Note: the PDK is modified. The flow below ran on ASAP7 with modified .lib files, in which the cells' delays, pin capacitances and power were randomly rescaled. The results are therefore not those of the original ASAP7. The other PDK files (.lef, .gds, wire RC) are unchanged.

<file path="src/rtl/mod_step_counter.sv">
// Up/down counter with programmable inclusive limit, variable step and
// wrap / saturate / one-shot boundary handling with a registered terminal-count pulse.
module mod_step_counter #(
  parameter int WIDTH  = 8,
  parameter int STEP_W = 4
) (
  input  logic              clk,
  input  logic              rst,
  input  logic              clr,
  input  logic              load,
  input  logic [WIDTH-1:0]  load_val,
  input  logic              en,
  input  logic              up_down,
  input  logic [STEP_W-1:0] step,
  input  logic [WIDTH-1:0]  limit,
  input  logic [1:0]        mode,
  output logic [WIDTH-1:0]  count,
  output logic              tc,
  output logic              done,
  output logic              at_limit,
  output logic              at_zero
);

  // One bit wider than the widest operand so the up-sum never truncates.
  localparam int AW = ((STEP_W > WIDTH) ? STEP_W : WIDTH) + 1;

  typedef enum logic {
    ST_RUN  = 1'b0,
    ST_DONE = 1'b1
  } state_t;

  state_t           state, state_nxt;
  logic [WIDTH-1:0] count_nxt;
  logic             tc_nxt;

  logic [AW-1:0]    count_x, step_x, limit_x, sum;
  logic [WIDTH-1:0] diff;
  logic             step_nz, overflow, underflow, boundary;

  assign count_x   = {{(AW-WIDTH){1'b0}}, count};
  assign step_x    = {{(AW-STEP_W){1'b0}}, step};
  assign limit_x   = {{(AW-WIDTH){1'b0}}, limit};
  assign sum       = count_x + step_x;
  // Only consumed when step <= count, so the result fits in WIDTH bits.
  assign diff      = WIDTH'(count_x - step_x);
  assign step_nz   = (step != '0);
  assign overflow  = up_down && (sum > limit_x);
  assign underflow = !up_down && (step_x > count_x);
  assign boundary  = step_nz && (overflow || underflow);

  always_comb begin
    state_nxt = state;
    count_nxt = count;
    tc_nxt    = 1'b0;
    if (clr) begin
      count_nxt = '0;
      state_nxt = ST_RUN;
    end else if (load) begin
      count_nxt = (load_val > limit) ? limit : load_val;
      state_nxt = ST_RUN;
    end else if (en && (state == ST_RUN) && step_nz) begin
      if (boundary) begin
        tc_nxt = 1'b1;
        case (mode)
          2'b01: count_nxt = up_down ? limit : '0;
          2'b10: begin
            count_nxt = up_down ? limit : '0;
            state_nxt = ST_DONE;
          end
          default: count_nxt = up_down ? '0 : limit;
        endcase
      end else begin
        count_nxt = up_down ? sum[WIDTH-1:0] : diff;
      end
    end
  end

  always_ff @(posedge clk or posedge rst) begin
    if (rst) begin
      state <= ST_RUN;
      count <= '0;
      tc    <= 1'b0;
    end else begin
      state <= state_nxt;
      count <= count_nxt;
      tc    <= tc_nxt;
    end
  end

  // done doubles as the state observation point for the two-state FSM.
  assign done     = (state == ST_DONE);
  assign at_limit = (count == limit);
  assign at_zero  = (count == '0);

endmodule
</file>
<file path="config.mk">
export PLATFORM = asap7
export DESIGN_NAME = mod_step_counter
export DESIGN_NICKNAME = d
export VERILOG_FILES = /design/src/rtl/mod_step_counter.sv
export SDC_FILE = /design/constraint.sdc
export NUM_CORES = 1
export LEC_CHECK = 0
export BC_NLDM_LIB_FILES = /design/modified/asap7sc7p5t_AO_RVT_FF_nldm_211120.lib /design/modified/asap7sc7p5t_INVBUF_RVT_FF_nldm_220122.lib /design/modified/asap7sc7p5t_OA_RVT_FF_nldm_211120.lib /design/modified/asap7sc7p5t_SIMPLE_RVT_FF_nldm_211120.lib /design/modified/asap7sc7p5t_SEQ_RVT_FF_nldm_220123.lib
export BUFFER_PORTS_ARGS = -buffer_cell BUFx3_ASAP7_75t_R
export CORE_MARGIN = 2
export CORE_UTILIZATION = 55
export CORNER = BC
export CTS_CLUSTER_SIZE = 40
export DETAILED_ROUTE_END_ITERATION = 7
export GPL_TIMING_DRIVEN = 0
export HOLD_SLACK_MARGIN = 10.0
export MAX_ROUTING_LAYER = M5
export PLACE_DENSITY_LB_ADDON = 0.08
export RECOVER_POWER = 50
export SETUP_SLACK_MARGIN = 20.0
export SYNTH_ARGS = -nofsm -noshare
export SYNTH_HDL_FRONTEND = slang
export SYNTH_SLANG_ARGS = --single-unit
</file>
<file path="constraint.sdc">
# times in ps, capacitances in fF
create_clock -name clk -period 402 [get_ports clk]
set_clock_uncertainty 10 [all_clocks]
set_input_delay 20.1 -clock clk [delete_from_list [all_inputs] [get_ports clk]]
set_output_delay 20.1 -clock clk [all_outputs]
set_load 10 [all_outputs]
</file>
<file path="asap7_excerpts/config.mk">
# Some lines of asap7/config.mk
# A value set with ?= is a default, which the design's own settings replace.
export DONT_USE_CELLS          = *x1p*_ASAP7* *xp*_ASAP7*
export DONT_USE_CELLS          += SDF* ICG*
export IO_PLACER_H             ?= M4
export IO_PLACER_V             ?= M5
export MIN_ROUTING_LAYER       ?= M2
export MIN_CLK_ROUTING_LAYER   ?= M4
export MAX_ROUTING_LAYER       ?= M7
</file>
<file path="asap7_excerpts/tech.lef">
# Some lines of asap7/lef/asap7_tech_1x_201209.lef
LAYER M2
  TYPE ROUTING ;
  DIRECTION HORIZONTAL ;
  WIDTH 0.018 ;
  PITCH 0.045 0.036 ;
END M2
LAYER M3
  TYPE ROUTING ;
  DIRECTION VERTICAL ;
  PITCH 0.036 ;
  WIDTH 0.018 ;
END M3
LAYER M4
  TYPE ROUTING ;
  DIRECTION HORIZONTAL ;
  PITCH 0.048 ;
  WIDTH 0.024 ;
END M4
LAYER M5
  TYPE ROUTING ;
  DIRECTION VERTICAL ;
  PITCH 0.048 ;
  WIDTH 0.024 ;
END M5
LAYER M6
  TYPE ROUTING ;
  DIRECTION HORIZONTAL ;
  PITCH 0.064 ;
  WIDTH 0.032 ;
END M6
LAYER M7
  TYPE ROUTING ;
  DIRECTION VERTICAL ;
  PITCH 0.064 ;
  WIDTH 0.032 ;
  TYPE ROUTING ;
  DIRECTION VERTICAL ;
END M7
# Some lines of asap7/lef/asap7sc7p5t_28_R_1x_220121a.lef
SITE asap7sc7p5t
  CLASS CORE ;
  SIZE 0.054 BY 0.270 ;
END asap7sc7p5t
</file>
<file path="asap7_excerpts/setRC.tcl">
# Some lines of asap7/setRC.tcl
# Resistance in kohm and capacitance in fF, per um of wire. Final timing uses extracted values instead.
set_layer_rc -layer M2 -resistance 4.62311E-02 -capacitance 1.84542E-01
set_layer_rc -layer M3 -resistance 3.63251E-02 -capacitance 1.53955E-01
set_layer_rc -layer M4 -resistance 2.03083E-02 -capacitance 1.89434E-01
set_layer_rc -layer M5 -resistance 1.93005E-02 -capacitance 1.71593E-01
set_layer_rc -layer M6 -resistance 1.18619E-02 -capacitance 1.76146E-01
set_layer_rc -layer M7 -resistance 1.25311E-02 -capacitance 1.47030E-01
set_wire_rc -signal -resistance 3.23151E-02 -capacitance 1.73323E-01
set_wire_rc -clock -resistance 5.13971E-02 -capacitance 1.44549E-01
</file>
<file path="asap7_excerpts/modified/cells.lib">
/* modified .lib: these are not the original PDK's values */
/* An excerpt, not the whole library; the values are the modified ones that the flow read. Cells:
   for some kinds of gate, the type with the most instances after synthesis of run 1. It also covers
   part of the worst setup path after layout of run 1. Delay tables are given for some arcs of that
   path, cut to the rows and columns near its slews and loads. Of an arc's conditions, only those
   that set its delay on the path are kept. The other tables are samples, cut to their first index
   points. Units and nominal conditions, the same in each file, are given once. Everything else is
   left out. */
/* /design/modified/asap7sc7p5t_AO_RVT_FF_nldm_211120.lib (modified) */
library (asap7sc7p5t_AO_RVT_FF_nldm_211120) {
  delay_model : table_lookup;
  capacitive_load_unit (1,ff);
  leakage_power_unit : "1pW";
  time_unit : "1ps";
  voltage_unit : "1V";
  nom_voltage : 0.77;
  lu_table_template (delay_template_7x7_x1) {
    variable_1 : input_net_transition;
    variable_2 : total_output_net_capacitance;
  }
  cell (AO21x1_ASAP7_75t_R) {
    area : 0.08748;
    leakage_power () {
      value : 131.224;
    }
    pin (Y) {
      direction : output;
      function : "(A1 * A2) + (B)";
    }
    pin (A1) {
      direction : input;
      capacitance : 0.719209;
    }
    pin (A2) {
      direction : input;
      capacitance : 0.735641;
    }
    pin (B) {
      direction : input;
      capacitance : 0.735977;
    }
  }
  cell (AO21x2_ASAP7_75t_R) {
    area : 0.10206;
    pin (Y) {
      direction : output;
      function : "(A1 * A2) + (B)";
      timing () {
        related_pin : "A1";
        timing_sense : positive_unate;
        timing_type : combinational;
        cell_fall (delay_template_7x7_x1) {
          index_1 ("20, 40");
          index_2 ("1.44, 2.88, 5.76");
          values ( \
            "23.596, 26.2107, 30.6096", \
            "29.1452, 31.8672, 36.3392" \
          );
        }
      }
    }
    pin (A1) {
      direction : input;
      capacitance : 0.718777;
    }
    pin (A2) {
      direction : input;
      capacitance : 0.737247;
    }
    pin (B) {
      direction : input;
      capacitance : 0.737541;
    }
  }
}
/* /design/modified/asap7sc7p5t_INVBUF_RVT_FF_nldm_220122.lib (modified) */
library (asap7sc7p5t_INVBUF_RVT_FF_nldm_211120) {
  lu_table_template (delay_template_7x7_x1) {
    variable_1 : input_net_transition;
    variable_2 : total_output_net_capacitance;
  }
  cell (BUFx2_ASAP7_75t_R) {
    area : 0.0729;
    leakage_power () {
      value : 217.447;
    }
    pin (Y) {
      direction : output;
      function : "A";
    }
    pin (A) {
      direction : input;
      capacitance : 0.634746;
    }
  }
  cell (BUFx3_ASAP7_75t_R) {
    area : 0.08748;
    pin (Y) {
      direction : output;
      function : "A";
      timing () {
        related_pin : "A";
        timing_sense : positive_unate;
        timing_type : combinational;
        cell_fall (delay_template_7x7_x1) {
          index_1 ("5, 10, 20, 40");
          index_2 ("2.88, 5.76, 11.52");
          values ( \
            "10.3393, 12.3766, 15.9748", \
            "11.5506, 13.5828, 17.1825", \
            "13.861, 15.897, 19.5063", \
            "17.3951, 19.5215, 23.2018" \
          );
        }
      }
    }
    pin (A) {
      direction : input;
      capacitance : 0.762864;
    }
  }
  cell (INVx1_ASAP7_75t_R) {
    area : 0.04374;
    leakage_power () {
      value : 70.1248;
    }
    pin (Y) {
      direction : output;
      function : "!A";
      timing () {
        related_pin : "A";
        timing_sense : negative_unate;
        timing_type : combinational;
        cell_rise (delay_template_7x7_x1) {
          index_1 ("10, 20");
          index_2 ("0.72, 1.44");
          values ( \
            "6.74533, 8.94786", \
            "8.86007, 11.7857" \
          );
        }
      }
    }
    pin (A) {
      direction : input;
      capacitance : 0.717902;
    }
  }
}
/* /design/modified/asap7sc7p5t_OA_RVT_FF_nldm_211120.lib (modified) */
library (asap7sc7p5t_OA_RVT_FF_nldm_211120) {
  lu_table_template (delay_template_7x7_x1) {
    variable_1 : input_net_transition;
    variable_2 : total_output_net_capacitance;
  }
  power_lut_template (power_template_7x7_x1) {
    variable_1 : input_transition_time;
    variable_2 : total_output_net_capacitance;
  }
  cell (OA21x2_ASAP7_75t_R) {
    area : 0.10206;
    leakage_power () {
      value : 324.397;
    }
    pin (Y) {
      direction : output;
      function : "(A1 * B) + (A2 * B)";
      internal_power () {
        related_pin : "B";
        when : "(!A1 * A2)";
        rise_power (power_template_7x7_x1) {
          index_1 ("5, 10");
          index_2 ("1.44, 2.88");
          values ( \
            "0.117183, 0.122606", \
            "0.113999, 0.119062" \
          );
        }
      }
    }
    pin (A1) {
      direction : input;
      capacitance : 0.729661;
    }
    pin (A2) {
      direction : input;
      capacitance : 0.765218;
    }
    pin (B) {
      direction : input;
      capacitance : 0.750859;
    }
  }
  cell (OAI22x1_ASAP7_75t_R) {
    area : 0.1458;
    pin (Y) {
      direction : output;
      function : "(!A1 * !A2) + (!B1 * !B2)";
      timing () {
        related_pin : "B1";
        timing_sense : negative_unate;
        timing_type : combinational;
        when : "(A1 * A2 * !B2)";
        cell_rise (delay_template_7x7_x1) {
          index_1 ("5, 10");
          index_2 ("1.44, 2.88, 5.76");
          values ( \
            "13.5759, 18.1742, 27.293", \
            "15.0452, 19.6671, 28.7593" \
          );
        }
      }
    }
    pin (A1) {
      direction : input;
      capacitance : 1.41322;
    }
    pin (A2) {
      direction : input;
      capacitance : 1.57552;
    }
    pin (B1) {
      direction : input;
      capacitance : 1.30318;
    }
    pin (B2) {
      direction : input;
      capacitance : 1.47413;
    }
  }
}
/* /design/modified/asap7sc7p5t_SIMPLE_RVT_FF_nldm_211120.lib (modified) */
library (asap7sc7p5t_SIMPLE_RVT_FF_nldm_250407) {
  lu_table_template (delay_template_7x7) {
    variable_1 : input_net_transition;
    variable_2 : total_output_net_capacitance;
  }
  power_lut_template (power_template_7x7) {
    variable_1 : input_transition_time;
    variable_2 : total_output_net_capacitance;
  }
  cell (AND2x2_ASAP7_75t_R) {
    area : 0.08748;
    cell_leakage_power : 119.72;
    leakage_power () {
      value : 119.72;
    }
    pin (Y) {
      direction : output;
      function : "(A * B)";
      timing () {
        related_pin : "A";
        timing_sense : positive_unate;
        timing_type : combinational;
        cell_rise (delay_template_7x7) {
          index_1 ("5, 10, 20");
          index_2 ("1.44, 2.88, 5.76");
          values ( \
            "16.7122, 19.5738, 24.5101", \
            "17.8277, 20.6866, 25.6164", \
            "19.8184, 22.6925, 27.6369" \
          );
        }
      }
    }
    pin (A) {
      direction : input;
      capacitance : 0.853946;
    }
    pin (B) {
      direction : input;
      capacitance : 0.871287;
    }
  }
  cell (FAx1_ASAP7_75t_R) {
    area : 0.20412;
    cell_leakage_power : 245.777;
    leakage_power () {
      value : 245.777;
    }
    pin (CON) {
      direction : output;
      function : "(!A * !B) + (!A * !CI) + (!B * !CI)";
      timing () {
        related_pin : "CI";
        timing_sense : negative_unate;
        timing_type : combinational;
        when : "(A * !B)";
        cell_fall (delay_template_7x7) {
          index_1 ("10, 20");
          index_2 ("0.72, 1.44, 2.88");
          values ( \
            "9.45334, 11.7819, 16.3248", \
            "11.6624, 14.0645, 18.6198" \
          );
        }
      }
    }
    pin (SN) {
      direction : output;
      function : "(A * B * !CI) + (A * !B * CI) + (!A * B * CI) + (!A * !B * !CI)";
    }
    pin (A) {
      direction : input;
      capacitance : 2.88102;
    }
    pin (B) {
      direction : input;
      capacitance : 3.16119;
    }
    pin (CI) {
      direction : input;
      capacitance : 2.32832;
    }
  }
  cell (NAND2x1_ASAP7_75t_R) {
    area : 0.08748;
    cell_leakage_power : 121.218;
    leakage_power () {
      value : 121.218;
    }
    pin (Y) {
      direction : output;
      function : "(!A) + (!B)";
    }
    pin (A) {
      direction : input;
      capacitance : 1.13293;
    }
    pin (B) {
      direction : input;
      capacitance : 1.13458;
    }
  }
  cell (NAND3x1_ASAP7_75t_R) {
    area : 0.16038;
    pin (Y) {
      direction : output;
      function : "(!A) + (!B) + (!C)";
      timing () {
        related_pin : "A";
        timing_sense : negative_unate;
        timing_type : combinational;
        cell_fall (delay_template_7x7) {
          index_1 ("20, 40, 80");
          index_2 ("2.88, 5.76, 11.52");
          values ( \
            "13.3859, 19.2384, 30.2856", \
            "16.6158, 24.1126, 36.0047", \
            "20.2389, 30.2204, 45.6048" \
          );
        }
      }
    }
    pin (A) {
      direction : input;
      capacitance : 1.49171;
    }
    pin (B) {
      direction : input;
      capacitance : 1.45106;
    }
    pin (C) {
      direction : input;
      capacitance : 1.40008;
    }
  }
  cell (NOR2x1_ASAP7_75t_R) {
    area : 0.08748;
    cell_leakage_power : 72.4792;
    leakage_power () {
      value : 72.4792;
    }
    pin (Y) {
      direction : output;
      function : "(!A * !B)";
      timing () {
        related_pin : "A";
        timing_sense : negative_unate;
        timing_type : combinational;
        cell_rise (delay_template_7x7) {
          index_1 ("5, 10, 20");
          index_2 ("0.72, 1.44, 2.88");
          values ( \
            "9.26698, 11.8471, 16.8934", \
            "10.9315, 13.594, 18.6655", \
            "13.076, 16.2504, 21.8857" \
          );
        }
      }
    }
    pin (A) {
      direction : input;
      capacitance : 1.61237;
    }
    pin (B) {
      direction : input;
      capacitance : 1.6342;
    }
  }
  cell (OR3x1_ASAP7_75t_R) {
    area : 0.08748;
    cell_leakage_power : 162.359;
    leakage_power () {
      value : 162.359;
    }
    pin (Y) {
      direction : output;
      function : "(A) + (B) + (C)";
    }
    pin (A) {
      direction : input;
      capacitance : 0.679843;
    }
    pin (B) {
      direction : input;
      capacitance : 0.637714;
    }
    pin (C) {
      direction : input;
      capacitance : 0.672119;
    }
  }
  cell (OR5x1_ASAP7_75t_R) {
    area : 0.11664;
    pin (Y) {
      direction : output;
      function : "(A) + (B) + (C) + (D) + (E)";
      timing () {
        related_pin : "C";
        timing_sense : positive_unate;
        timing_type : combinational;
        cell_fall (delay_template_7x7) {
          index_1 ("10, 20, 40");
          index_2 ("0.72, 1.44");
          values ( \
            "29.4523, 32.5034", \
            "31.1751, 34.2236", \
            "34.3109, 37.4116" \
          );
        }
      }
    }
    pin (A) {
      direction : input;
      capacitance : 0.590034;
    }
    pin (B) {
      direction : input;
      capacitance : 0.543377;
    }
    pin (C) {
      direction : input;
      capacitance : 0.541293;
    }
    pin (D) {
      direction : input;
      capacitance : 0.541715;
    }
    pin (E) {
      direction : input;
      capacitance : 0.584115;
    }
  }
  cell (TIEHIx1_ASAP7_75t_R) {
    area : 0.04374;
    cell_leakage_power : 1.31457;
    leakage_power () {
      value : 1.31457;
    }
    pin (H) {
      direction : output;
      function : "1";
    }
  }
  cell (XNOR2x2_ASAP7_75t_R) {
    area : 0.16038;
    cell_leakage_power : 399.805;
    leakage_power () {
      value : 399.805;
    }
    pin (Y) {
      direction : output;
      function : "(A * B) + (!A * !B)";
      timing () {
        related_pin : "A";
        timing_sense : non_unate;
        timing_type : combinational;
        cell_rise (delay_template_7x7) {
          index_1 ("5, 10");
          index_2 ("1.44, 2.88");
          values ( \
            "24.2603, 26.9132", \
            "25.6121, 28.2713" \
          );
        }
      }
      internal_power () {
        related_pin : "B";
        rise_power (power_template_7x7) {
          index_1 ("5, 10");
          index_2 ("1.44, 2.88");
          values ( \
            "0.845632, 0.858977", \
            "0.837553, 0.8501" \
          );
        }
      }
    }
    pin (A) {
      direction : input;
      capacitance : 1.08224;
    }
    pin (B) {
      direction : input;
      capacitance : 1.01434;
    }
  }
}
/* /design/modified/asap7sc7p5t_SEQ_RVT_FF_nldm_220123.lib (modified) */
library (asap7sc7p5t_SEQ_RVT_FF_nldm_220123) {
  lu_table_template (delay_template_7x7) {
    variable_1 : input_net_transition;
    variable_2 : total_output_net_capacitance;
  }
  power_lut_template (passive_power_template_7x1) {
    variable_1 : input_transition_time;
  }
  cell (DFFASRHQNx1_ASAP7_75t_R) {
    area : 0.37908;
    leakage_power () {
      value : 312.7;
    }
    pin (QN) {
      direction : output;
      function : "IQN";
      timing () {
        related_pin : "CLK";
        timing_sense : non_unate;
        timing_type : rising_edge;
        cell_fall (delay_template_7x7) {
          index_1 ("5, 10, 20");
          index_2 ("0.72, 1.44, 2.88");
          values ( \
            "36.5224, 40.4407, 46.7566", \
            "38.0546, 41.9779, 48.2945", \
            "40.8568, 44.7739, 51.0991" \
          );
        }
      }
    }
    pin (CLK) {
      direction : input;
      capacitance : 0.739633;
      internal_power () {
        when : "(!D * !RESETN * !SETN * !QN)";
        rise_power (passive_power_template_7x1) {
          index_1 ("5, 10, 20");
          values ( \
            "0.21408, 0.210982, 0.207982" \
          );
        }
      }
    }
    pin (D) {
      direction : input;
      capacitance : 0.916441;
    }
    pin (RESETN) {
      direction : input;
      capacitance : 1.18028;
    }
    pin (SETN) {
      direction : input;
      capacitance : 1.71176;
    }
    ff (IQN,IQNN) {
      clear : "!SETN";
      clocked_on : "CLK";
      next_state : "!D";
      preset : "!RESETN";
    }
  }
}
</file>
Results with the modified .lib:
; After elaboration in Yosys (flattened, before gate mapping)
; Cells that the tools add are included.
[totals]
regBits = 10
inputBits = 28
output_inout_bits = 12
wordCells = 44
[op_classes]
n_addsub = 2
magnitude_cmp = 3
n_eq_ne = 3
n_mux = 18
n_bitwise = 1
reduce_logical = 14
[ops]
columns = cell, count
row1 = $mux 8, 9
row2 = $add 8x4->9, 1
row3 = $gt 9x8->1, 1
row4 = $mux 1, 9
row5 = $reduce_bool 3->1, 3
row6 = $eq 8x8->1, 1
row7 = $gt 4x8->1, 1
row8 = $gt 8x8->1, 1
row9 = $logic_not 8->1, 1
row10 = $sub 8x4->8, 1
row11 = $logic_and 1x1->1, 5
row12 = $reduce_bool 4->1, 1
row13 = $reduce_and 3->1, 1
row14 = $eq 2x1->1 const B, 1
row15 = $eq 2x2->1 const B, 1
row16 = $reduce_or 2->1, 1
row17 = $logic_not 1->1, 1
row18 = $logic_or 1x1->1, 1
row19 = $not 1->1, 1

; Longest topological paths before layout
; Gate-level depths: netlist of run 1.
[depth]
word_depth = 9
ltp_mapped = 14

; Least setup slack after synthesis of run 1
; Ideal clock, no wire load.
[synth_path]
path_kind = register -> register
startpoint = register count[1]
endpoint = register count[2]
setup_ps = 15.5
arrival_time_ps = 393.8
required_time_ps = 376.5
setup_slack_ps = -17.3
path_stages_with_launch = 13
path_buffers = 1
path_cell_list = DFFASRHQNx1 > INVx1 > FAx1 > OAI22x1 > OA211x2 > BUFx6f > FAx1 > INVx1 > AND5x1 > AND3x1 > AOI211x1 > OR4x1 > NAND3x1
[synth_between]
elab_chain_cells = 9
[synth_lines]
columns = item, line
row1 = start: declaration, 17  ; output logic [WIDTH-1:0] count,
row2 = start signal: assignment, 85  ; count <= count_nxt;
row3 = $add 8x4->9, 43  ; assign sum = count_x + step_x;
row4 = $gt 9x8->1, 47  ; assign overflow = up_down && (sum > limit_x);
row5 = $logic_and 1x1->1, 47
row6 = $logic_or 1x1->1, 49  ; assign boundary = step_nz && (overflow || underflow);
row7 = $logic_and 1x1->1, 49
row8 = $mux 8 (*), 62  ; if (boundary) begin
row9 = $mux 8 (*), 61  ; end else if (en && (state == ST_RUN) && step_nz) begin
row10 = $mux 8 (*), 58  ; end else if (load) begin
row11 = $mux 8 (*), 55  ; if (clr) begin
; Mark *: on every way between the ends. The rest lies on a longest branch, timed or not. The select of a mux whose other input is x is not followed.
; A chain may end at the register's enable or synchronous reset.

; Worst setup path after layout of run 1
[layout_path]
startpoint = register count[0]
endpoint = register count[3]
; The elaborated chain is that of the path after synthesis.

; Use of the excerpt's cells after synthesis of run 1
[synth_cell_usage]
columns = lib_cell, count, area_um2
row1 = INVx1, 29, 1.268
row2 = AO21x1, 15, 1.312
row3 = OA21x2, 14, 1.429
row4 = NAND2x1, 14, 1.225
row5 = XNOR2x2, 13, 2.085
row6 = OR3x1, 12, 1.050
row7 = AND2x2, 11, 0.962
row8 = DFFASRHQNx1, 10, 3.791
row9 = NAND3x1, 8, 1.283
row10 = BUFx2, 6, 0.437
row11 = FAx1, 5, 1.021
row12 = BUFx3, 5, 0.437
row13 = OAI22x1, 3, 0.437
row14 = OR5x1, 3, 0.350
row15 = NOR2x1, 3, 0.262
row16 = TIEHIx1, 1, 0.044
row17 = types not in the excerpt (26), 101, 12.262
row18 = all cells, 253, 29.656

; Cell delays on the worst setup path of the routed design of run 1
; Loads are pin plus wire capacitance. Wire resistance can move a delay away from a plain table lookup.
[layout_path_start]
path_kind = register -> register
launch_clk_at_ps = 23.7
[layout_path_arcs]
columns = lib_cell, arc, edges, wire_delay_in_ps, input_slew_ps, fanout, load_fF, arc_delay_ps, t_out_ps
row1 = DFFASRHQNx1, CLK -> QN, rise -> fall, 0.0, 14.9, 1, 0.71, 39.3, 63.0
row2 = BUFx2, A -> Y, fall -> fall, 0.1, 14.0, 7, 8.85, 18.4, 81.5
row3 = INVx3, A -> Y, fall -> rise, 2.2, 21.5, 2, 1.62, 7.8, 91.5
row4 = AND2x2, A -> Y, rise -> rise, 0.1, 9.0, 1, 2.36, 19.4, 111.0
row5 = FAx1, CI -> CON, rise -> fall, 0.1, 12.7, 1, 0.83, 10.4, 121.5
row6 = BUFx3, A -> Y, fall -> fall, 0.1, 15.1, 4, 4.90, 13.7, 135.3
row7 = OAI22x1, B1 -> Y, fall -> rise, 1.0, 9.9, 3, 3.10, 20.2, 156.5
row8 = OA211x2, A1 -> Y, rise -> rise, 0.4, 34.8, 1, 1.53, 33.5, 190.3
row9 = BUFx6f, A -> Y, rise -> rise, 0.1, 13.3, 3, 5.08, 10.9, 201.3
row10 = FAx1, CI -> SN, rise -> fall, 0.7, 7.0, 1, 0.82, 21.3, 223.3
row11 = INVx1, A -> Y, fall -> rise, 0.1, 17.3, 1, 0.99, 9.3, 232.6
row12 = AND5x1, A -> Y, rise -> rise, 0.1, 11.0, 3, 3.47, 38.4, 271.0
row13 = NAND3x1, A -> Y, rise -> fall, 0.3, 32.1, 3, 3.61, 16.9, 288.2
row14 = AO21x2, A1 -> Y, fall -> fall, 0.4, 25.3, 7, 5.68, 31.4, 320.0
row15 = OR5x1, C -> Y, fall -> fall, 1.3, 21.3, 1, 1.40, 34.2, 355.5
row16 = NAND3x1, C -> Y, fall -> rise, 0.1, 14.9, 1, 1.07, 14.7, 370.3
[layout_capture]
arrival_time_ps = 370.4
required_time_ps = 402.6
setup_slack_ps = 32.3

Results with the modified .lib:
==> impl_metrics.xml, run 1 <==
<?xml version="1.0" encoding="UTF-8"?>
<metrics>
  <group name="run_status">
    <metric name="outcome" unit="">completed</metric>
  </group>
  <group name="synthesis">
    <metric name="synth-async-reset-ratio" unit="%">100</metric>
    <metric name="synth-warning-count" unit="">1</metric>
    <metric name="synth.cell_area" unit="um^2">29.7</metric>
    <metric name="synthFlopType" unit="">DFFASRHQNx1_ASAP7_75t_R</metric>
    <metric name="syn_inst" unit="">253</metric>
    <metric name="synth_top_cells_by_count" unit="">INVx1_ASAP7_75t_R (29), AO21x1_ASAP7_75t_R (15), NAND2x1_ASAP7_75t_R (14), OA21x2_ASAP7_75t_R (14)</metric>
    <metric name="synth_top_cells_by_area" unit="">DFFASRHQNx1_ASAP7_75t_R (13%), XNOR2x2_ASAP7_75t_R (7.0%), XOR2x2_ASAP7_75t_R (7.0%), OA21x2_ASAP7_75t_R (4.8%), OA211x2_ASAP7_75t_R (4.7%)</metric>
    <metric name="ys_seq_area_share" unit="%">12.8</metric>
    <metric name="synth_unique_cells" unit="">42</metric>
    <metric name="avgSynthCellArea" unit="um^2">0.117</metric>
    <metric name="synth_top_area_cell" unit="">DFFASRHQNx1_ASAP7_75t_R</metric>
    <metric name="post-synth-top-count-cell" unit="">INVx1_ASAP7_75t_R</metric>
    <metric name="synth_top_area_share" unit="%">12.8</metric>
    <metric name="ys_ff_latch" unit="">10</metric>
  </group>
  <group name="clocking">
    <metric name="insertion_delay" unit="ps">24</metric>
    <metric name="clock_tree.root_cell" unit="">BUFx2_ASAP7_75t_R</metric>
    <metric name="clockBufferDepth" unit="">2</metric>
    <metric name="tritoncts.num_buffers" unit="">3</metric>
    <metric name="clkTransAtPathRegs" unit="ps">15</metric>
    <metric name="cts_htree_levels" unit="">1</metric>
    <metric name="cts_tree" unit="">built</metric>
    <metric name="cts_sinks" unit="">10</metric>
  </group>
  <group name="critical_path">
    <metric name="critical_path.cell_chain" unit="">BUFx2 -&gt; INVx3 -&gt; AND2x2 -&gt; FAx1 -&gt; BUFx3 -&gt; OAI22x1 -&gt; OA211x2 -&gt; BUFx6f -&gt; FAx1 -&gt; INVx1 -&gt; AND5x1 -&gt; NAND3x1 -&gt; AO21x2 -&gt; OR5x1 -&gt; NAND3x1</metric>
    <metric name="worstPathRequired" unit="ps">403</metric>
    <metric name="r2r_setup_slack" unit="ps">32</metric>
    <metric name="critical_path.reg2reg.startpoint" unit="">count[0]</metric>
    <metric name="worst-endpoint-arrival" unit="ps">370</metric>
    <metric name="critical_path_cell_with_the_highest_stage_delay" unit="">DFFASRHQNx1_ASAP7_75t_R</metric>
    <metric name="cp-start-kind" unit="">register</metric>
    <metric name="timing.critical_path.buf_inv" unit="">5</metric>
    <metric name="timing.setup.critical_path_class" unit="">reg2reg</metric>
    <metric name="r2r.worst_path.cells" unit="">15</metric>
    <metric name="path_delay_family" unit="">simple AND/OR/NAND/NOR gates</metric>
    <metric name="cpPeakStageDelay" unit="ps">39</metric>
    <metric name="critPathMaxFanout" unit="">7</metric>
    <metric name="r2r_end" unit="">count[3]</metric>
    <metric name="setup.worst_path.end_class" unit="">register</metric>
  </group>
  <group name="global_route">
    <metric name="grt_start_max_net_pins" unit="">11</metric>
    <metric name="number_of_global_route_vias_before_repair" unit="">2353</metric>
    <metric name="groute.usage.overall" unit="%">8.71</metric>
    <metric name="grt_first_pass_wirelength" unit="um">1120</metric>
    <metric name="overflow" unit="">0</metric>
  </group>
  <group name="floorplanning">
    <metric name="core_region_area" unit="um^2">51.2</metric>
    <metric name="floorplan.io_pins" unit="">40</metric>
    <metric name="die_h" unit="um">11.3</metric>
    <metric name="initial_utilization" unit="%">57.9</metric>
    <metric name="die-area" unit="um^2">129</metric>
    <metric name="die_w" unit="um">11.3</metric>
    <metric name="floorplan.rows" unit="">26</metric>
  </group>
  <group name="place">
    <metric name="port_buffers" unit="">37</metric>
    <metric name="place_hpwl" unit="um">586</metric>
    <metric name="gp_routability_congestion" unit="">0.665</metric>
  </group>
  <group name="sta">
    <metric name="total_neg_setup_slack" unit="ps">0</metric>
    <metric name="final_hold_viol_count" unit="">0</metric>
    <metric name="maxSlewViolCount" unit="">0</metric>
    <metric name="timing.final.crit_period" unit="ps">370</metric>
    <metric name="report.final.setup_viol" unit="">0</metric>
    <metric name="post_route_fraction_of_the_period_consumed_by_the_critical_path" unit="%">92.0</metric>
    <metric name="grt_setup_unrepaired" unit="">false</metric>
    <metric name="tightest_slew" unit="ps">89.4</metric>
    <metric name="fmax" unit="GHz">2.70</metric>
    <metric name="worst_slew_margin_relative_to_its_limit" unit="%">72.1</metric>
  </group>
  <group name="cells_and_area">
    <metric name="fill_cells" unit="">320</metric>
    <metric name="num_antenna_cells" unit="">0</metric>
    <metric name="drive_gt1_share" unit="%">49.2</metric>
    <metric name="final_net_count" unit="">347</metric>
    <metric name="syn_to_final_growth" unit="%">21.4</metric>
  </group>
  <group name="drt">
    <metric name="route.detailed.wl_per_inst" unit="um">1.90</metric>
    <metric name="first_pass_iters" unit="">3</metric>
    <metric name="vias_per_cell" unit="">6.99</metric>
    <metric name="wl" unit="um">692</metric>
    <metric name="detail_route.drc_violations" unit="">0</metric>
    <metric name="dr_total_vias" unit="">2552</metric>
    <metric name="1st_iter_drt_viols" unit="">74</metric>
    <metric name="number_of_nets_with_antenna_violations_after_routing" unit="">0</metric>
  </group>
  <group name="pwr">
    <metric name="irDropWorstVdd" unit="mV">1.30</metric>
    <metric name="power_per_cell_area" unit="nW/um^2">7840</metric>
    <metric name="power.leakage" unit="nW">51.1</metric>
    <metric name="fin_total_pwr" unit="mW">0.282</metric>
  </group>
  <group name="run">
    <metric name="cap_viol_max_count" unit="">0</metric>
  </group>
  <group name="worst_hold_path">
    <metric name="hold_start" unit="">mode[0]</metric>
    <metric name="whs_path_depth" unit="">4</metric>
    <metric name="hold-path-endpoint" unit="">done</metric>
    <metric name="hp-class" unit="">in2reg</metric>
  </group>
</metrics>
## kinds of logic after synthesis
family | Yosys count | share of synthesized area, %
and+or+nand+nor | 91 | 30.3
AOI/OAI and AO/OA | 67 | 26.2
buffers and inverters | 49 | 11.0
xor gates and xnor gates | 28 | 15.2
DFF | 10 | 12.8
adders and majority gates | 7 | 4.33
other | 1 | 0.147
## state kept, by name, summed over array words and instances, names as in the netlist
name and cells:
tc 1, done 1, count 8
## layout make-up
type,count,area (um^2),area share [%]
Buffer,15,1.57,4.37
Timing Repair Buffer,47,3.92,10.9
Tap cell,52,1.52,4.21
Tie cell,10,0.437,1.21
Multi-Input combinational cell,193,22.6,62.7
Inverter,34,1.75,4.86
Sequential cell,10,3.79,10.5
Clock buffer,4,0.452,1.26
## metrics by stage
stage | std cells | util, % | worst slack (ps) | instance area, um^2 | hold WS [ps]
6_report | 365 | 70.4 | 32.3 | 36.0 | 12.9
5_1_grt | 365 | 70.4 | 23.4 | 36.0 | 12.3
4_1_cts | 363 | 70.2 | 27.3 | 35.9 | 10.0
3_5_place_dp | 351 | 68.1 | 15.3 | 34.9 | 27.5
3_3_place_gp | 351 | 68.1 | 15.4 | 34.9 | 26.9
2_1_floorplan | 262 | - | 20.4 | 30.1 | 15.6
## layer usage
metal | vias up | wire length (um) | global-route usage [%]
M2 | 1380 | 259 | 14.6
M3 | 151 | 336 | 13.5
M4 | 26 | 64 | 2.14
M7 | - | 0 | -
M5 | 0 | 32 | 2.10
M1 | 995 | - | -
M6 | 0 | 0 | -
## power breakdown
part           internal (mW)  total [mW]  switching [mW]
Clock                 0.0137      0.0326          0.0189
Combinational         0.0768       0.223           0.146
Sequential            0.0221      0.0268         0.00472
## worst register-to-register path, stage delays in order (launching register included)
cell and delay (ps):
DFFASRHQNx1_ASAP7_75t_R 39, BUFx2_ASAP7_75t_R 18, INVx3_ASAP7_75t_R 10, AND2x2_ASAP7_75t_R 19
FAx1_ASAP7_75t_R 11, BUFx3_ASAP7_75t_R 14, OAI22x1_ASAP7_75t_R 21, OA211x2_ASAP7_75t_R 34
BUFx6f_ASAP7_75t_R 11, FAx1_ASAP7_75t_R 22, INVx1_ASAP7_75t_R 9, AND5x1_ASAP7_75t_R 38
NAND3x1_ASAP7_75t_R 17, AO21x2_ASAP7_75t_R 32, OR5x1_ASAP7_75t_R 35, NAND3x1_ASAP7_75t_R 15
## layout by cell type, fill, tap and decap left out, types with 2 or more instances in the layout
cell,n
INVx3_ASAP7_75t_R,3
NAND2x1_ASAP7_75t_R,14
OR3x1_ASAP7_75t_R,12
BUFx3_ASAP7_75t_R,39
OA21x2_ASAP7_75t_R,14
TIEHIx1_ASAP7_75t_R,10
OA222x2_ASAP7_75t_R,2
AND5x1_ASAP7_75t_R,3
AO22x1_ASAP7_75t_R,2
AOI211x1_ASAP7_75t_R,3
OAI22x1_ASAP7_75t_R,3
INVx1_ASAP7_75t_R,27
BUFx2_ASAP7_75t_R,22
OR5x1_ASAP7_75t_R,3
XNOR2x2_ASAP7_75t_R,13
OR4x1_ASAP7_75t_R,10
BUFx6f_ASAP7_75t_R,3
FAx1_ASAP7_75t_R,5
OA211x2_ASAP7_75t_R,12
OR2x2_ASAP7_75t_R,11
AND2x2_ASAP7_75t_R,11
XNOR2x1_ASAP7_75t_R,2
OAI21x1_ASAP7_75t_R,4
AOI21x1_ASAP7_75t_R,3
NAND3x1_ASAP7_75t_R,8
AO32x1_ASAP7_75t_R,4
AND3x1_ASAP7_75t_R,11
AND4x1_ASAP7_75t_R,4
MAJx2_ASAP7_75t_R,2
NOR2x1_ASAP7_75t_R,3
INVx2_ASAP7_75t_R,2
XOR2x2_ASAP7_75t_R,13
AO21x1_ASAP7_75t_R,14
DFFASRHQNx1_ASAP7_75t_R,10
AO221x1_ASAP7_75t_R,2
## timing repair
item	in CTS	in global routing
setup buffers	2	2
pin swaps	1	1
endpoints found under the hold margin	12	0
gates resized for setup	0	1
endpoints found under the setup margin	8	7
hold buffers	6	0
## worst max-delay path by stage
stage	start	to	slack, ps	cells past startpoint
after floorplan	count[0]	count[2]	20	14
after global placement	count[0]	count[2]	15	14
after detailed placement	count[0]	count[1]	15	14
after CTS	count[1]	count[1]	27	13
after global routing	count[0]	count[2]	23	15
final	count[0]	count[3]	32	15
Note: power is estimated with default switching activity, not from simulation.
==> run 2: changes to the inputs <==
Settings changed: PLACE_DENSITY_LB_ADDON 0.08 to 0.05.
Results with the modified .lib:
==> run 2 against run 1 <==
Critical path depth decreased by 2. Highest routed layer unchanged. Via count decreased by 1.4%. Flip-flop and latch count unchanged. Count of clock-buffer cells in the layout decreased by 1. Cell count decreased by 1.1%. First-iteration DRC count increased by 8.1%. Die area unchanged. Sequential power increased by 6%. Worst hold slack got worse by 0.80 ps. Register-to-register slack about the same. Largest cell class unchanged. Wire length increased by 2.6%.
==> impl_metrics.xml, run 2 (synthesis gave the netlist of run 1 again) <==
<?xml version="1.0" encoding="UTF-8"?>
<metrics>
  <group name="drt">
    <metric name="number_of_nets_with_antenna_violations_after_routing" unit="">0</metric>
    <metric name="wl_m4" unit="um">74</metric>
    <metric name="first_pass_iters" unit="">4</metric>
    <metric name="m3_routed_length" unit="um">342</metric>
    <metric name="wl" unit="um">710</metric>
    <metric name="dr_total_vias" unit="">2517</metric>
    <metric name="vias_per_cell" unit="">6.97</metric>
    <metric name="1st_iter_drt_viols" unit="">80</metric>
    <metric name="detail_route.drc_violations" unit="">0</metric>
    <metric name="drt-m2-wl" unit="um">248</metric>
    <metric name="route.detailed.wl_per_inst" unit="um">1.97</metric>
  </group>
  <group name="floorplanning">
    <metric name="die-area" unit="um^2">129</metric>
    <metric name="floorplan.rows" unit="">26</metric>
    <metric name="floorplan.io_pins" unit="">40</metric>
    <metric name="initial_utilization" unit="%">57.9</metric>
    <metric name="die_h" unit="um">11.3</metric>
    <metric name="core_region_area" unit="um^2">51.2</metric>
    <metric name="die_w" unit="um">11.3</metric>
  </group>
  <group name="clocking">
    <metric name="insertion_delay" unit="ps">24</metric>
    <metric name="tritoncts.num_buffers" unit="">3</metric>
    <metric name="cts_sinks" unit="">10</metric>
    <metric name="clkTransAtPathRegs" unit="ps">14</metric>
    <metric name="cts_htree_levels" unit="">1</metric>
    <metric name="clockBufferDepth" unit="">2</metric>
    <metric name="clock_tree.root_cell" unit="">BUFx2_ASAP7_75t_R</metric>
    <metric name="cts_tree" unit="">built</metric>
  </group>
  <group name="worst_hold_path">
    <metric name="hold-path-endpoint" unit="">tc</metric>
    <metric name="hold_start" unit="">clr</metric>
    <metric name="hp-class" unit="">in2reg</metric>
    <metric name="whs_path_depth" unit="">3</metric>
  </group>
  <group name="critical_path">
    <metric name="r2r_end" unit="">count[2]</metric>
    <metric name="critPathMaxFanout" unit="">7</metric>
    <metric name="critical_path_cell_with_the_highest_stage_delay" unit="">DFFASRHQNx1_ASAP7_75t_R</metric>
    <metric name="r2r.worst_path.cells" unit="">13</metric>
    <metric name="setup.worst_path.end_class" unit="">register</metric>
    <metric name="r2r_setup_slack" unit="ps">31</metric>
    <metric name="worstPathRequired" unit="ps">403</metric>
    <metric name="worst-endpoint-arrival" unit="ps">372</metric>
    <metric name="timing.setup.critical_path_class" unit="">reg2reg</metric>
    <metric name="cpPeakStageDelay" unit="ps">62</metric>
    <metric name="cp-start-kind" unit="">register</metric>
    <metric name="critical_path.cell_chain" unit="">INVx3 -&gt; FAx1 -&gt; BUFx3 -&gt; OAI22x1 -&gt; OA211x2 -&gt; BUFx6f -&gt; FAx1 -&gt; INVx1 -&gt; AND5x1 -&gt; NAND3x1 -&gt; AO21x2 -&gt; OR5x1 -&gt; NAND3x1</metric>
    <metric name="critical_path.reg2reg.startpoint" unit="">count[1]</metric>
  </group>
  <group name="cells_and_area">
    <metric name="syn_to_final_growth" unit="%">19.9</metric>
    <metric name="num_antenna_cells" unit="">0</metric>
    <metric name="drive_gt1_share" unit="%">48.5</metric>
    <metric name="largest_register_ffs" unit="">8</metric>
    <metric name="layout_commonest_cell" unit="">BUFx3_ASAP7_75t_R</metric>
    <metric name="max_flop_register" unit="">count</metric>
    <metric name="post-route-cell-area" unit="um^2">35.5</metric>
    <metric name="most_frequent_cells_in_the_layout" unit="">BUFx3_ASAP7_75t_R (38), INVx1_ASAP7_75t_R (27), BUFx2_ASAP7_75t_R (20)</metric>
    <metric name="final_net_count" unit="">344</metric>
  </group>
  <group name="global_route">
    <metric name="grt_start_max_net_pins" unit="">11</metric>
    <metric name="grt_first_pass_wirelength" unit="um">1120</metric>
    <metric name="overflow" unit="">0</metric>
    <metric name="number_of_global_route_vias_before_repair" unit="">2371</metric>
    <metric name="groute.usage.overall" unit="%">8.91</metric>
  </group>
  <group name="pwr">
    <metric name="power.combinational.fraction" unit="%">81.5</metric>
    <metric name="p_seq_share" unit="%">10.5</metric>
    <metric name="clock_power_share" unit="%">8.1</metric>
    <metric name="power_switching" unit="mW">0.167</metric>
    <metric name="power.leakage" unit="nW">50.0</metric>
    <metric name="power_per_cell_area" unit="nW/um^2">7610</metric>
    <metric name="p_sw_share" unit="%">61.7</metric>
    <metric name="fin_total_pwr" unit="mW">0.271</metric>
    <metric name="pint" unit="mW">0.104</metric>
    <metric name="irDropWorstVdd" unit="mV">1.28</metric>
  </group>
  <group name="place">
    <metric name="place_hpwl" unit="um">592</metric>
    <metric name="port_buffers" unit="">37</metric>
    <metric name="post_placement_cell_area" unit="um^2">34.9</metric>
    <metric name="gp_routability_congestion" unit="">0.631</metric>
  </group>
  <group name="sta">
    <metric name="total_neg_setup_slack" unit="ps">0</metric>
    <metric name="fmax" unit="GHz">2.69</metric>
    <metric name="timing.final.crit_period" unit="ps">371</metric>
    <metric name="tightest_slew" unit="ps">95.3</metric>
    <metric name="final_hold_viol_count" unit="">0</metric>
    <metric name="report.final.setup_viol" unit="">0</metric>
    <metric name="post_route_fraction_of_the_period_consumed_by_the_critical_path" unit="%">92.3</metric>
    <metric name="maxSlewViolCount" unit="">0</metric>
    <metric name="grt_setup_unrepaired" unit="">false</metric>
    <metric name="worst_slew_margin_relative_to_its_limit" unit="%">70.2</metric>
  </group>
  <group name="run_status">
    <metric name="outcome" unit="">completed</metric>
  </group>
  <group name="run">
    <metric name="cap_viol_max_count" unit="">0</metric>
  </group>
</metrics>
-- run 2: cell types whose count changed in the layout (fill, tap and decap cells not counted) --
cell                before  now
BUFx2_ASAP7_75t_R       22   20
BUFx12_ASAP7_75t_R       1    0
BUFx3_ASAP7_75t_R       39   38
-- run 2: layer usage --
metal	global-route usage (%)	vias to the layer above	part of all wire, %
M1	-	987	-
M2	14.7	1341	35
M3	13.8	160	48
M4	1.88	29	10
M5	2.79	0	6.1
M6	-	0	0
M7	-	-	0
-- run 2: how the worst max path moves through the flow --
| stage | slack [ps] | to | start | depth (start not counted) |
|---|---|---|---|---|
| after floorplan | 20 | count[2] | count[0] | 14 |
| after CTS | 28 | count[4] | count[1] | 13 |
| final | 31 | count[2] | count[1] | 13 |
| after global routing | 21 | count[2] | count[0] | 15 |
| after detailed placement | 17 | count[2] | count[0] | 14 |
| after global placement | 18 | count[4] | count[0] | 14 |
-- run 2: area by class of cell --
cell class / instances / area, um^2
fillers: 322 / 15.6
multi-input cells: 193 / 22.6
flip-flops and latches: 10 / 3.79
inverters: 34 / 1.75
tie cells: 10 / 0.437
repair buffers: 44 / 3.69
clock buffers: 3 / 0.219
well taps: 52 / 1.52
plain buffers: 15 / 1.57
-- run 2: what timing repair did --
action,4_1_cts,5_1_grt
setup buffers,2,1
pin swaps,1,1
resized for setup,0,1
hold buffers,4,0
endpoints found under the setup margin,8,8
endpoints found under the hold margin,11,0
gates cloned,0,0
-- run 2: worst max-delay path: cells and delay by family (launching register included) --
kind	cells	cell delay, ps
AND/OR/NAND/NOR	4	104
AO/OA/AOI/OAI	3	87
flip-flops	1	62
buffers and inverters	4	55
adder cells (fa/ha/maj)	2	35
-- run 2: power groups by stage --
stage               clock (mW)  combinational (mW)  sequential [mW]
finish                  0.0218               0.220           0.0283
global route            0.0226               0.230           0.0286
CTS                     0.0216               0.220           0.0283
detailed placement           0               0.218           0.0287
global placement             0               0.217           0.0287
floorplan                    0               0.186           0.0281
-- run 2: metrics by stage --
step           std cells  util [%]  setup WS [ps]  hold slack (ps)
6_report             361      69.5           30.8             12.2
5_1_grt              361      69.5           20.9             12.0
4_1_cts              360      69.5           28.2             11.3
3_5_place_dp         351      68.1           16.6             27.1
3_3_place_gp         351      68.1           17.8             26.9
2_1_floorplan        262         -           20.4             15.6
